### src/rtl/synchronized_request_arbiter.sv
// Round-robin arbiter for asynchronous 4-phase requesters sharing one resource.
// Each request is synchronized; acknowledges and grants come straight from flops.
module synchronized_request_arbiter #(
    parameter int unsigned REQUESTERS = 4,
    parameter int unsigned STAGES     = 2,
    localparam int unsigned IW        = (REQUESTERS > 2) ? $clog2(REQUESTERS) : 1
) (
    input  logic                  clock,
    input  logic                  resetn,
    input  logic [REQUESTERS-1:0] request,
    output logic [REQUESTERS-1:0] acknowledge,
    output logic                  grant_valid,
    output logic [IW-1:0]         grant_index,
    output logic [REQUESTERS-1:0] grant_onehot,
    input  logic                  done
);

    typedef enum logic {StIdle, StBusy} state_e;

    logic [REQUESTERS-1:0] sync_q [STAGES];
    logic [REQUESTERS-1:0] synced;
    logic [REQUESTERS-1:0] eligible;

    state_e                state_q, state_d;
    logic [IW-1:0]         ptr_q, ptr_d;
    logic [REQUESTERS-1:0] ack_q, ack_d;
    logic                  gv_q, gv_d;
    logic [IW-1:0]         gi_q, gi_d;
    logic [REQUESTERS-1:0] go_q, go_d;

    logic                  found;
    logic [IW-1:0]         pick;
    logic [IW-1:0]         cand;

    // Plain flop chain per request bit; nothing else samples the raw input.
    always_ff @(posedge clock or negedge resetn) begin
        if (!resetn) begin
            for (int s = 0; s < int'(STAGES); s++) begin
                sync_q[s] <= '0;
            end
        end else begin
            sync_q[0] <= request;
            for (int s = 1; s < int'(STAGES); s++) begin
                sync_q[s] <= sync_q[s-1];
            end
        end
    end

    assign synced   = sync_q[STAGES-1];
    assign eligible = synced & ~ack_q & ~go_q;

    // First eligible index after the pointer, wrapping.
    always_comb begin
        found = 1'b0;
        pick  = '0;
        cand  = '0;
        for (int off = 1; off <= int'(REQUESTERS); off++) begin
            cand = IW'((int'(ptr_q) + off) % int'(REQUESTERS));
            if (!found && eligible[cand]) begin
                found = 1'b1;
                pick  = cand;
            end
        end
    end

    always_comb begin
        state_d = state_q;
        ptr_d   = ptr_q;
        ack_d   = ack_q;
        gv_d    = gv_q;
        gi_d    = gi_q;
        go_d    = go_q;

        // Release runs independently of the FSM; it never touches the current owner.
        for (int i = 0; i < int'(REQUESTERS); i++) begin
            if (ack_q[i] && !synced[i]) begin
                ack_d[i] = 1'b0;
            end
        end

        unique case (state_q)
            StIdle: begin
                if (found) begin
                    gv_d    = 1'b1;
                    gi_d    = pick;
                    go_d    = REQUESTERS'(1) << pick;
                    ptr_d   = pick;
                    state_d = StBusy;
                end
            end
            StBusy: begin
                if (done) begin
                    ack_d[gi_q] = 1'b1;
                    gv_d        = 1'b0;
                    gi_d        = '0;
                    go_d        = '0;
                    state_d     = StIdle;
                end
            end
            default: state_d = StIdle;
        endcase
    end

    always_ff @(posedge clock or negedge resetn) begin
        if (!resetn) begin
            state_q <= StIdle;
            ptr_q   <= IW'(REQUESTERS - 1);
            ack_q   <= '0;
            gv_q    <= 1'b0;
            gi_q    <= '0;
            go_q    <= '0;
        end else begin
            state_q <= state_d;
            ptr_q   <= ptr_d;
            ack_q   <= ack_d;
            gv_q    <= gv_d;
            gi_q    <= gi_d;
            go_q    <= go_d;
        end
    end

    assign acknowledge  = ack_q;
    assign grant_valid  = gv_q;
    assign grant_index  = gi_q;
    assign grant_onehot = go_q;

endmodule

### config.mk
export PLATFORM = asap7
export DESIGN_NAME = synchronized_request_arbiter
export DESIGN_NICKNAME = d
export VERILOG_FILES = /design/src/rtl/synchronized_request_arbiter.sv
export SDC_FILE = /design/constraint.sdc
export NUM_CORES = 1
export LEC_CHECK = 0
export BUFFER_PORTS_ARGS = -buffer_cell BUFx2_ASAP7_75t_R
export CAP_MARGIN = 25
export CORE_MARGIN = 1.5
export CORE_UTILIZATION = 40
export CORNER = BC
export DETAILED_ROUTE_END_ITERATION = 8
export PLACE_DENSITY = 0.69
export SETUP_SLACK_MARGIN = 10.0
export SKIP_CTS_REPAIR_TIMING = 1
export SLEW_MARGIN = 20
export SYNTH_ARGS = -nofsm -noshare
export SYNTH_HDL_FRONTEND = slang
export SYNTH_SLANG_ARGS = --single-unit
export TNS_END_PERCENT = 5
### constraint.sdc
# times in ps, capacitances in fF
create_clock -name clock -period 370 [get_ports clock]
set_input_delay 18.5 -clock clock [delete_from_list [all_inputs] [get_ports clock]]
set_output_delay 18.5 -clock clock [all_outputs]
set_load 1 [all_outputs]
### asap7_excerpts/config.mk
# From asap7/config.mk (excerpt)
# A value set with ?= is a default, which the design's own settings replace.
export DONT_USE_CELLS          = *x1p*_ASAP7* *xp*_ASAP7*
export DONT_USE_CELLS          += SDF* ICG*
export IO_PLACER_H             ?= M4
export IO_PLACER_V             ?= M5
export MIN_ROUTING_LAYER       ?= M2
export MIN_CLK_ROUTING_LAYER   ?= M4
export MAX_ROUTING_LAYER       ?= M7
### asap7_excerpts/tech.lef
# From asap7/lef/asap7_tech_1x_201209.lef (excerpt)
LAYER M2
  TYPE ROUTING ;
  DIRECTION HORIZONTAL ;
  WIDTH 0.018 ;
  PITCH 0.045 0.036 ;
END M2
LAYER M3
  TYPE ROUTING ;
  DIRECTION VERTICAL ;
  PITCH 0.036 ;
  WIDTH 0.018 ;
END M3
LAYER M4
  TYPE ROUTING ;
  DIRECTION HORIZONTAL ;
  PITCH 0.048 ;
  WIDTH 0.024 ;
END M4
LAYER M5
  TYPE ROUTING ;
  DIRECTION VERTICAL ;
  PITCH 0.048 ;
  WIDTH 0.024 ;
END M5
LAYER M6
  TYPE ROUTING ;
  DIRECTION HORIZONTAL ;
  PITCH 0.064 ;
  WIDTH 0.032 ;
END M6
LAYER M7
  TYPE ROUTING ;
  DIRECTION VERTICAL ;
  PITCH 0.064 ;
  WIDTH 0.032 ;
  TYPE ROUTING ;
  DIRECTION VERTICAL ;
END M7
# From asap7/lef/asap7sc7p5t_28_R_1x_220121a.lef (excerpt)
SITE asap7sc7p5t
  CLASS CORE ;
  SIZE 0.054 BY 0.270 ;
END asap7sc7p5t
### asap7_excerpts/setRC.tcl
# From asap7/setRC.tcl (excerpt)
# kohm/um and fF/um, for estimates until the routed wires are extracted.
set_layer_rc -layer M2 -resistance 4.62311E-02 -capacitance 1.84542E-01
set_layer_rc -layer M3 -resistance 3.63251E-02 -capacitance 1.53955E-01
set_layer_rc -layer M4 -resistance 2.03083E-02 -capacitance 1.89434E-01
set_layer_rc -layer M5 -resistance 1.93005E-02 -capacitance 1.71593E-01
set_layer_rc -layer M6 -resistance 1.18619E-02 -capacitance 1.76146E-01
set_layer_rc -layer M7 -resistance 1.25311E-02 -capacitance 1.47030E-01
set_wire_rc -signal -resistance 3.23151E-02 -capacitance 1.73323E-01
set_wire_rc -clock -resistance 5.13971E-02 -capacitance 1.44549E-01
### asap7_excerpts/cells.lib
/* An excerpt, not the whole library; the values are those that the flow read. Cells: for some kinds
   of gate, the type with the most total area after synthesis of run 1. It also covers part of the
   worst setup path after synthesis of run 1. Delay tables are given for some arcs of that path, cut
   to the rows and columns near its slews and loads. Of an arc's conditions, only those that set its
   delay on the path are kept. All files have the units and conditions of the first. Other cells,
   attributes and tables are omitted. */
/* asap7/lib/NLDM/asap7sc7p5t_AO_RVT_FF_nldm_211120.lib.gz */
library (asap7sc7p5t_AO_RVT_FF_nldm_211120) {
  delay_model : table_lookup;
  capacitive_load_unit (1,ff);
  leakage_power_unit : "1pW";
  time_unit : "1ps";
  voltage_unit : "1V";
  nom_temperature : 0;
  nom_voltage : 0.77;
  operating_conditions (PVT_0P77V_0C) {
    process : 1;
    temperature : 0;
    voltage : 0.77;
  }
  cell (AO32x1_ASAP7_75t_R) {
    area : 0.11664;
    leakage_power () {
      value : 81.0493;
    }
    pin (Y) {
      direction : output;
      function : "(A1 * A2 * A3) + (B1 * B2)";
      max_capacitance : 46.08;
    }
    pin (A1) {
      direction : input;
      capacitance : 0.555933;
    }
    pin (A2) {
      direction : input;
      capacitance : 0.469737;
    }
    pin (A3) {
      direction : input;
      capacitance : 0.517448;
    }
    pin (B1) {
      direction : input;
      capacitance : 0.485909;
    }
    pin (B2) {
      direction : input;
      capacitance : 0.443089;
    }
  }
}
/* asap7/lib/NLDM/asap7sc7p5t_INVBUF_RVT_FF_nldm_220122.lib.gz */
library (asap7sc7p5t_INVBUF_RVT_FF_nldm_211120) {
  cell (INVx1_ASAP7_75t_R) {
    area : 0.04374;
    leakage_power () {
      value : 32.6162;
    }
    pin (Y) {
      direction : output;
      function : "!A";
      max_capacitance : 46.08;
    }
    pin (A) {
      direction : input;
      capacitance : 0.683716;
    }
  }
}
/* asap7/lib/NLDM/asap7sc7p5t_OA_RVT_FF_nldm_211120.lib.gz */
library (asap7sc7p5t_OA_RVT_FF_nldm_211120) {
  lu_table_template (delay_template_7x7_x1) {
    variable_1 : input_net_transition;
    variable_2 : total_output_net_capacitance;
  }
  cell (OAI22x1_ASAP7_75t_R) {
    area : 0.1458;
    leakage_power () {
      value : 120.078;
    }
    pin (Y) {
      direction : output;
      function : "(!A1 * !A2) + (!B1 * !B2)";
      max_capacitance : 46.08;
      timing () {
        related_pin : "B2";
        timing_sense : negative_unate;
        timing_type : combinational;
        when : "(A1 * A2 * !B1)";
        cell_rise (delay_template_7x7_x1) {
          index_1 ("5, 10, 20");
          index_2 ("0.72, 1.44, 2.88");
          values ( \
            "9.09198, 10.9648, 14.7041", \
            "10.5679, 12.4544, 16.2053", \
            "13.3828, 15.5821, 19.3316" \
          );
        }
      }
    }
    pin (A1) {
      direction : input;
      capacitance : 1.19764;
    }
    pin (A2) {
      direction : input;
      capacitance : 1.33519;
    }
    pin (B1) {
      direction : input;
      capacitance : 1.10439;
    }
    pin (B2) {
      direction : input;
      capacitance : 1.24926;
    }
  }
}
/* asap7/lib/NLDM/asap7sc7p5t_SIMPLE_RVT_FF_nldm_211120.lib.gz */
library (asap7sc7p5t_SIMPLE_RVT_FF_nldm_250407) {
  lu_table_template (delay_template_7x7) {
    variable_1 : input_net_transition;
    variable_2 : total_output_net_capacitance;
  }
  cell (NAND2x1_ASAP7_75t_R) {
    area : 0.08748;
    cell_leakage_power : 73.0228;
    leakage_power () {
      value : 73.0228;
    }
    pin (Y) {
      direction : output;
      function : "(!A) + (!B)";
      max_capacitance : 46.08;
      timing () {
        related_pin : "A";
        timing_sense : negative_unate;
        timing_type : combinational;
        cell_fall (delay_template_7x7) {
          index_1 ("20, 40, 80");
          index_2 ("0.72, 1.44, 2.88");
          values ( \
            "7.63134, 9.55224, 12.9468", \
            "8.94421, 11.3913, 15.4823", \
            "9.953, 13.2663, 18.6856" \
          );
        }
      }
    }
    pin (A) {
      direction : input;
      capacitance : 1.07898;
    }
    pin (B) {
      direction : input;
      capacitance : 1.08055;
    }
  }
  cell (OR3x2_ASAP7_75t_R) {
    area : 0.10206;
    pin (Y) {
      direction : output;
      function : "(A) + (B) + (C)";
      max_capacitance : 92.16;
      timing () {
        related_pin : "C";
        timing_sense : positive_unate;
        timing_type : combinational;
        cell_fall (delay_template_7x7) {
          index_1 ("5, 10, 20");
          index_2 ("2.88, 5.76");
          values ( \
            "27.352, 32.0677", \
            "28.2422, 32.9567", \
            "29.9376, 34.6591" \
          );
        }
      }
    }
    pin (A) {
      direction : input;
      capacitance : 0.654571;
    }
    pin (B) {
      direction : input;
      capacitance : 0.613134;
    }
    pin (C) {
      direction : input;
      capacitance : 0.643408;
    }
  }
}
/* asap7/lib/NLDM/asap7sc7p5t_SEQ_RVT_FF_nldm_220123.lib */
library (asap7sc7p5t_SEQ_RVT_FF_nldm_220123) {
  lu_table_template (delay_template_7x7) {
    variable_1 : input_net_transition;
    variable_2 : total_output_net_capacitance;
  }
  cell (DFFASRHQNx1_ASAP7_75t_R) {
    area : 0.37908;
    leakage_power () {
      value : 190.671;
    }
    pin (QN) {
      direction : output;
      function : "IQN";
      max_capacitance : 46.08;
      timing () {
        related_pin : "CLK";
        timing_sense : non_unate;
        timing_type : rising_edge;
        cell_rise (delay_template_7x7) {
          index_1 ("5, 10");
          index_2 ("2.88, 5.76");
          values ( \
            "46.3054, 55.9834", \
            "47.8334, 57.5094" \
          );
        }
      }
    }
    pin (CLK) {
      direction : input;
      capacitance : 0.503152;
    }
    pin (D) {
      direction : input;
      capacitance : 0.623429;
    }
    pin (RESETN) {
      direction : input;
      capacitance : 0.802909;
    }
    pin (SETN) {
      direction : input;
      capacitance : 1.16446;
    }
    ff (IQN,IQNN) {
      clear : "!SETN";
      clocked_on : "CLK";
      next_state : "!D";
      preset : "!RESETN";
    }
  }
}
=== After elaboration in Yosys (flattened, before gate mapping) ===
Cells that the tools add are included.

* Output and inout bits: 11
* Latch bits: 0
* Input bits: 7
* ROM bits: 0
* Logic and storage cells: 80
* Memories kept: 0
* Register bits: 22
* Memory bits (writable): 0

* Add/subtract/negate cells: 4
* Equal/unequal tests: 2
* Order comparisons: 6
* Mux-type cells: 36
* Div/mod/pow operators: 0
* Reductions and logical operators: 17
* Shift-type cells: 1
* Multiply operators: 0
* Bitwise operators: 6

{| class="wikitable"
|+ Operators with widths
! operator !! count
|-
| $mux 1 || 17
|-
| $mux 4 || 4
|-
| $lt 2x3->1 const B || 5
|-
| $mux 2 || 6
|-
| $and 4x4->4 || 2
|-
| $bmux 1 s2 || 4
|-
| $logic_and 1x1->1 || 8
|-
| $not 4->4 || 2
|-
| $pmux 4 s2 || 1
|-
| $logic_not 1->1 || 7
|-
| $add 2x1->2 const B || 2
|-
| $add 2x2->2 const B || 2
|-
| $ne 2x2->1 const B || 2
|-
| $or 4x4->4 || 1
|-
| $pmux 1 s2 || 2
|-
| $pmux 2 s2 || 1
|-
| $reduce_and 2->1 || 2
|-
| $shl 1x2->4 const A || 1
|-
| $demux 1 s2 || 1
|-
| $ge 2x1->1 const B || 1
|-
| $not 1->1 || 1
|}

=== Logic depth before layout (Yosys ltp) ===
Gate-level depths: netlist of run 1.

* Depth in word-level cells: 18
* Mapped depth: 6
* Depth with buffers taken out: 5

=== Worst setup path after synthesis of run 1 ===
OpenSTA, ideal clock, no wires.

* Path kind: flip-flop to flip-flop
* Start point: reg go_q[3], in the netlist grant_onehot[3]
* End point: reg go_q[3], in the netlist grant_onehot[3]
* Arrival time: 161.8 ps
* Clock period less this slack: 177.5 ps
* Slack: 192.5 ps
* Path buffers: 0
* Stages on the path, launching flop included: 6
* Library setup time: 15.8 ps
* Data required time: 354.2 ps
* Cell sequence: DFFASRHQNx1 > NAND2x1 > OR4x1 > AO221x1 > OR3x2 > OAI22x1

* Word-level cells in the longest chain between the ends: 17
* Elaborated cells on any way between the ends: 29
* Those cells by class: 1 x eq/ne; 1 x shift; 18 x mux; 2 x bitwise; 7 x reduce/logical

{| class="wikitable"
|+ RTL lines
! what !! RTL line !! text
|-
| start, declared || 29 || <nowiki>logic [REQUESTERS-1:0] go_q, go_d;</nowiki>
|-
| start signal, assigned || 118 || <nowiki>go_q <= go_d;</nowiki>
|-
| $not 4->4 (*) || 50 || <nowiki>assign eligible = synced & ~ack_q & ~go_q;</nowiki>
|-
| $and 4x4->4 (*) || 50 ||
|-
| $bmux 1 s2 || 59 || <nowiki>if (!found && eligible[cand]) begin</nowiki>
|-
| $mux 1 (implied by the code) || 59 ||
|-
| $mux 1 || 59 ||
|-
| $logic_not 1->1 || 59 ||
|-
| $logic_and 1x1->1 || 59 ||
|-
| $mux 1 || 59 ||
|-
| $logic_not 1->1 || 59 ||
|-
| $logic_and 1x1->1 || 59 ||
|-
| $mux 1 || 59 ||
|-
| $logic_not 1->1 || 59 ||
|-
| $logic_and 1x1->1 || 59 ||
|-
| $mux 2 || 59 ||
|-
| $shl 1x2->4 || 86 || <nowiki>go_d = REQUESTERS'(1) << pick;</nowiki>
|-
| $mux 4 || 83 || <nowiki>if (found) begin</nowiki>
|-
| $pmux 4 s2 || 81 || <nowiki>unique case (state_q)</nowiki>
|}

Mark *: on every way between the ends. The rest lies on a longest branch, timed or not. The select of a mux whose other input is x is not followed.
A chain may end at the register's enable or synchronous reset.

=== Final worst setup path of run 1 ===
* Start point: reg go_q[1], in the netlist grant_onehot[1]
* End point: reg ptr_q[1]

* Word-level cells in the longest chain between the ends: 15
* Elaborated cells on any way between the ends: 25
* Those cells by class: 16 x mux; 2 x bitwise; 7 x reduce/logical

{| class="wikitable"
|+ RTL lines
! what !! RTL line !! text
|-
| $not 4->4 (*) || 50 ||
|-
| $and 4x4->4 (*) || 50 ||
|-
| $bmux 1 s2 || 59 ||
|-
| $mux 1 (implied by the code) || 59 ||
|-
| $mux 1 || 59 ||
|-
| $logic_not 1->1 || 59 ||
|-
| $logic_and 1x1->1 || 59 ||
|-
| $mux 1 || 59 ||
|-
| $logic_not 1->1 || 59 ||
|-
| $logic_and 1x1->1 || 59 ||
|-
| $mux 1 || 59 ||
|-
| $logic_not 1->1 || 59 ||
|-
| $logic_and 1x1->1 || 59 ||
|-
| $mux 1 || 59 ||
|-
| $reduce_and 2->1 (no source line) || -- ||
|-
| end signal, assigned || 107 || <nowiki>ptr_q <= IW'(REQUESTERS - 1);</nowiki>
|-
| end signal, assigned || 114 || <nowiki>ptr_q <= ptr_d;</nowiki>
|-
| end, declared || 25 || <nowiki>logic [IW-1:0] ptr_q, ptr_d;</nowiki>
|}

Marked as above.

=== Cells and area after synthesis of run 1, for the excerpt's cell types ===
{| class="wikitable"
|+ Cells by type
! library cell !! count !! area (um2)
|-
| DFFASRHQNx1 || 22 || 8.340
|-
| INVx1 || 22 || 0.962
|-
| OAI22x1 || 5 || 0.729
|-
| NAND2x1 || 6 || 0.525
|-
| AO32x1 || 4 || 0.467
|-
| OR3x2 || 3 || 0.306
|-
| other types (19) || 29 || 3.339
|-
| all cells || 91 || 14.667
|}

=== Slew, load and delay along the worst setup path after synthesis of run 1 ===
OpenSTA, ideal clock, no wires.

* Path kind: flip-flop to flip-flop
* Clock arrival at the launching flip-flop: 0.0 ps

{| class="wikitable"
|+ Arcs
! library cell !! timing arc !! transitions !! slew at the input (ps) !! fanout !! load (fF) !! arc delay (ps)
|-
| DFFASRHQNx1 || CLK->QN || rise->rise || 0.0 || 4 || 3.51 || 46.9
|-
| NAND2x1 || A->Y || rise->fall || 31.0 || 3 || 1.92 || 11.8
|-
| OR4x1 || D->Y || fall->fall || 15.5 || 2 || 1.90 || 31.5
|-
| AO221x1 || A1->Y || fall->fall || 16.3 || 2 || 1.93 || 26.5
|-
| OR3x2 || C->Y || fall->fall || 14.6 || 4 || 4.89 || 32.3
|-
| OAI22x1 || B2->Y || fall->rise || 18.9 || 1 || 0.62 || 12.8
|}

* Arrival time: 161.8 ps
* Data required time: 354.2 ps
* Slack: 192.5 ps

==> impl_metrics.csv, run 1 <==
group,metric,value,unit
sta,rsz0062_at_grt,"false",
sta,setup_violations,0,
place,place_ws,186,ps
detailed_routing,vias,994,
logic_synthesis,synthArstFlopShare,1.00,
floorplan,start_util,0.432,
sta,final_hold_viol_count,0,
logic_synthesis,syn_avg_cell_area,0.161,sq um
floorplan,ios,18,
sta,whs,1.05,ps
logic_synthesis,synth_top_area_share,0.569,
detailed_routing,drc,0,
logic_synthesis,syn_inst,91,
grt,grt-ovfl-total,0,
critical_path,path_cells,"AND2x2 -> OA211x2 -> AO221x1 -> OR3x2 -> NAND2x1",
layout,syn_to_final_growth,27.5,%
floorplan,die-area,82.0,sq um
sta,finalCriticalPeriod,189,ps
critical_path,critPathBufInv,0,
logic_synthesis,synth_area_leaders,"DFFASRHQNx1 (57%), INVx1 (6.6%), OAI22x1 (5.0%), NAND2x1 (3.6%), AO32x1 (3.2%)",
detailed_routing,vias_per_cell,5.49,
detailed_routing,wl_per_cell,1.48,um
logic_synthesis,synth_commonest_cells,"DFFASRHQNx1 (22), INVx1 (22), NAND2x1 (6), OAI22x1 (5)",
detailed_routing,wl,267,um
critical_path,required,391,ps
sta,tns,0,ps
logic_synthesis,ys_types,25,
place,gp_congestion,0.472,
clocking,clockRootBuffer,"BUFx2",
critical_path,cp-end-kind,"register",
critical_path,critical_path.slowest_cell,"DFFASRHQNx1",
critical_path,cp_max_fo,4,
run,maxCapViolCount,0,
logic_synthesis,synth-seq-cells,22,
sta,timing.final.ws_setup,181,ps
logic_synthesis,synthFlopType,"DFFASRHQNx1",
clocking,path_clk_slew,26,ps
pwr,p_leak,7.43,nW
layout,fillers,192,
sta,period_share,0.511,
grt,grt_max_degree,23,
logic_synthesis,seq_area_frac_synth,0.569,
clocking,cts_num_sinks,22,
clocking,tritoncts,"built",
floorplan,dieHeight,9.06,um
logic_synthesis,yosysWarnings,1,
place,placed_cell_area,17.8,sq um
critical_path,start_kind,"register",
outcome,status,"complete, no violations",
critical_path,arrival,210,ps
logic_synthesis,synth_top_area_cell,"DFFASRHQNx1",
pwr,irDropWorstVdd,0.00359,V
place,io_buffers,17,
layout,design_area,18.7,sq um
grt,grt_pass1_wl,436,um
critical_path,crit_type,"register to register",
layout,insertedDiodeCount,0,
sta,clock_skew,2.77,ps
sta,fmax,5290,MHz
layout,num-nets-final,148,
layout,layout.area.seq,8.34,sq um
floorplan,die_x,9.06,um
detailed_routing,first_pass_iters,3,
detailed_routing,ant_nets,0,
clocking,cts_max_path_buffers,2,
grt,track_usage,0.0419,
sta,drv_slew,0,
clocking,numCtsBuffers,3,
place,hpwl,212,um
clocking,clk_latency,34,ps
pwr,power_density,18200,nW/um^2
grt,grt_pass1_vias,936,
detailed_routing,drtIter0Drc,9,
critical_path,cp_top_family,"simple AND/OR/NAND/NOR gates",
sta,slew_headroom,0.772,
clocking,h-tree-depth,1,
floorplan,rows,21,
sta,worst_pin_slew,73.0,ps
min_path,hold_class,"primary input to async pin",
critical_path,cpPeakStageDelay,52,ps
logic_synthesis,netlist_area,14.7,sq um
floorplan,core_area,34.0,sq um
layout,multi_input_area,5.10,sq um
layout,final_layout_size_suffix_gt1_frac,0.309,
[cell usage in the layout (no fill, tap or decap)]
cell type	n
BUFx2	29
INVx1	22
DFFASRHQNx1	22
TIEHIx1	22
NAND2x1	6
OAI22x1	5
AND2x2	4
AO32x1	4
OR3x2	3
AO21x1	3
OAI21x1	3
OA211x2	2
AO221x1	2
OA21x2	2
OA22x2	1
AND3x1	1
AOI21x1	1
OR4x1	1
AND4x1	1
NAND3x2	1
OR2x2	1
OR3x1	1
AOI221x1	1
NAND3x1	1
[report_power, final]
part / leakage (nW) / switching, mW / internal (mW) / total, mW
sequential: 2.49 / 0.0294 / 0.111 / 0.141
combinational: 4.81 / 0.0880 / 0.0751 / 0.163
clock: 0.130 / 0.0252 / 0.0111 / 0.0363
total: 7.43 / 0.143 / 0.198 / 0.340
[state kept, by name (all words and copies together) (netlist names)]
signal,flops
grant_valid,1
grant_onehot,4
sync_q,4
acknowledge,4
ptr_q,2
state_q,1
grant_index,2
synced,4
[routing by layer]
metal	track usage	wire, um
M7	0	0
M4	0.0149	16
M2	0.0814	95
M6	0	0
M5	0.0138	13
M3	0.0931	141
[cell families (layout without fill, tap and decap cells)]
| group | after synthesis | count (layout) | synth area share |
|---|---|---|---|
| AO/OA/AOI/OAI | 24 | 24 | 0.205 |
| buffers and inverters | 24 | 51 | 0.0805 |
| flip-flops | 22 | 22 | 0.569 |
| AND/OR/NAND/NOR | 20 | 20 | 0.143 |
| other | 1 | 22 | 0.00298 |
[path summary, 6_finish.rpt]
kind	from	endpoint	depth (start not counted)	slack (ps)
max	grant_onehot[1]$_DFFE_PN0P_	ptr_q[1]$_DFFE_PN1P_	5	181
min	resetn	grant_index[1]$_DFFE_PN0P_	2	1
max reg2reg	grant_onehot[1]$_DFFE_PN0P_	ptr_q[1]$_DFFE_PN1P_	5	181
min reg2reg	sync_q[7]$_DFF_PN0_	synced[3]$_DFF_PN0_	1	32
max in group asynchronous	resetn	ptr_q[1]$_DFFE_PN1P_	2	330
min in group clock	request[1]	sync_q[5]$_DFF_PN0_	3	4
[through the flow]
| stage | std cells | total power, mW | utilization |
|---|---|---|---|
| floorplan | 112 | 0.269 | - |
| global placement | 169 | 0.304 | 0.525 |
| detailed placement | 169 | 0.305 | 0.525 |
| CTS | 172 | 0.340 | 0.531 |
| global route | 181 | 0.353 | 0.550 |
| finish | 181 | 0.340 | 0.550 |
[final cells by class]
cell class	count	area share
well taps	42	0.0655
multi-input cells	44	0.273
inverters	22	0.0514
tie cells	22	0.0514
clock buffers	3	0.0117
repair buffers	26	0.101
flip-flops and latches	22	0.446
No activity file was read; power rests on OpenSTA's default activity.
==> inputs of run 2 (changes only) <==
clock period = 190 ps   (was 370 ps; I/O delays follow)
==> run 2 against run 1 <==
  * Combinational power rose by 120%
  * Flip-flop and latch count did not move
  * Largest power group unchanged
  * Register-to-register slack got worse by 170 ps
  * Worst hold slack improved by 4.9 ps
  * Sequential power rose by 89%
  * Die area did not move
  * Via count rose by 7.2%
  * First-iteration DRC count rose to 2.6 times the previous value
==> impl_metrics.csv, run 2 (synthesized netlist as in run 1, its figures left out) <==
group,metric,value,unit
sta,timing.final.ws_setup,6.58,ps
grt,grt-ovfl-total,0,
sta,final_hold_viol_count,0,
detailed_routing,routed-wl-m4,25,um
detailed_routing,ant_nets,0,
detailed_routing,wl_m2,95,um
sta,slew_headroom,0.801,
layout,insertedDiodeCount,0,
sta,worst_pin_slew,63.8,ps
clocking,numCtsBuffers,3,
layout,final_common_cell,"BUFx2",
detailed_routing,wl_m3,143,um
detailed_routing,drc,0,
grt,track_usage,0.0412,
floorplan,die_x,9.06,um
floorplan,core_area,34.0,sq um
place,gp_congestion,0.484,
grt,grt_pass1_vias,946,
critical_path,cpPeakStageDelay,54,ps
clocking,h-tree-depth,1,
clocking,cts_max_path_buffers,2,
detailed_routing,drtIter0Drc,23,
layout,num-nets-final,162,
sta,drv_slew,0,
pwr,p_leak,8.50,nW
clocking,path_clk_slew,28,ps
clocking,clk_latency,35,ps
min_path,hold_class,"primary input to register",
pwr,p_total,0.724,mW
critical_path,required,212,ps
pwr,irDropWorstVdd,0.00860,V
layout,final_layout_size_suffix_gt1_frac,0.377,
grt,grt_max_degree,23,
sta,setup_violations,0,
floorplan,start_util,0.432,
detailed_routing,wl_per_cell,1.39,um
sta,rsz0062_at_grt,"true",
place,io_buffers,17,
layout,design_area,20.0,sq um
critical_path,critical_path.slowest_cell,"DFFASRHQNx1",
critical_path,crit_type,"register to register",
floorplan,dieHeight,9.06,um
detailed_routing,vias_per_cell,5.44,
layout,syn_to_final_growth,36.2,%
place,place_ws,7.11,ps
detailed_routing,first_pass_iters,4,
clocking,tritoncts,"built",
grt,grt_pass1_wl,437,um
clocking,cts_num_sinks,22,
critical_path,cp-end-kind,"register",
detailed_routing,vias,1066,
sta,finalCriticalPeriod,183,ps
place,hpwl,204,um
place,placed_cell_area,18.1,sq um
critical_path,arrival,205,ps
floorplan,rows,21,
critical_path,path_cells,"NAND2x1 -> OR4x1 -> AO221x1 -> OR3x2 -> OAI22x1",
floorplan,die-area,82.0,sq um
detailed_routing,wl,272,um
place,dp.cells,172,
sta,fmax,5450,MHz
min_path,worstHoldPathCells,4,
floorplan,ios,18,
sta,period_share,0.965,
sta,clock_skew,2.91,ps
critical_path,reg2reg_depth,5,
layout,final-instance-count-excl-fill,196,
sta,tns,0,ps
pwr,power_density,36300,nW/um^2
critical_path,cp_max_fo,4,
critical_path,start_kind,"register",
clocking,clockRootBuffer,"BUFx2",
layout,layout_common_cells,"BUFx2 (38), INVx1 (22), DFFASRHQNx1 (22), TIEHIx1 (22), NAND2x1 (6)",
detailed_routing,top_layer_used,"M5",
run,maxCapViolCount,0,
outcome,status,"complete, no violations",
==> run 2: report_power, final <==
group	switching [mW]	internal [mW]	leakage [nW]
Clock	0.0536	0.0453	0.283
Sequential	0.0504	0.217	2.49
Combinational	0.184	0.174	5.72
Total	0.288	0.436	8.50
==> run 2: final timing paths <==
check	from	end	slack, ps
min in group asynchronous	resetn	ptr_q[1]$_DFFE_PN1P_	10
worst max-delay path	grant_onehot[3]$_DFFE_PN0P_	grant_onehot[2]$_DFFE_PN0P_	7
worst min-delay path	request[0]	sync_q[4]$_DFF_PN0_	6
worst max register to register	grant_onehot[3]$_DFFE_PN0P_	grant_onehot[2]$_DFFE_PN0P_	7
worst min register to register	sync_q[4]$_DFF_PN0_	synced[0]$_DFF_PN0_	32
max in group asynchronous	resetn	synced[3]$_DFF_PN0_	148
==> run 2: cell type report <==
| class | count | area, sq um |
|---|---|---|
| multi-input combinational | 44 | 5.10 |
| tap | 42 | 1.22 |
| inverter | 22 | 0.962 |
| fill | 183 | 14.0 |
| timing repair buffer | 40 | 2.99 |
| clock buffer | 4 | 0.394 |
| tie | 22 | 0.962 |
| sequential | 22 | 8.34 |
==> run 2: per-layer routing <==
layer,vias to the layer above,track usage
M2,572,0.0866
M1,407,-
M7,-,0
M3,73,0.0868
M5,0,0.00852
M6,0,0
M4,14,0.0185
==> run 2: through the flow <==
step	hold WS [ps]	utilization
after floorplan	-16.3	-
after global placement	10.7	0.532
after detailed placement	10.7	0.532
after CTS	-29.8	0.544
after global routing	4.77	0.588
final	5.94	0.588
==> run 2: critical path: cells and delay by family (launching register included) <==
| kind | cells | cell delay (ps) |
|---|---|---|
| compound gates | 2 | 40 |
| flops | 1 | 54 |
| simple gates | 3 | 76 |
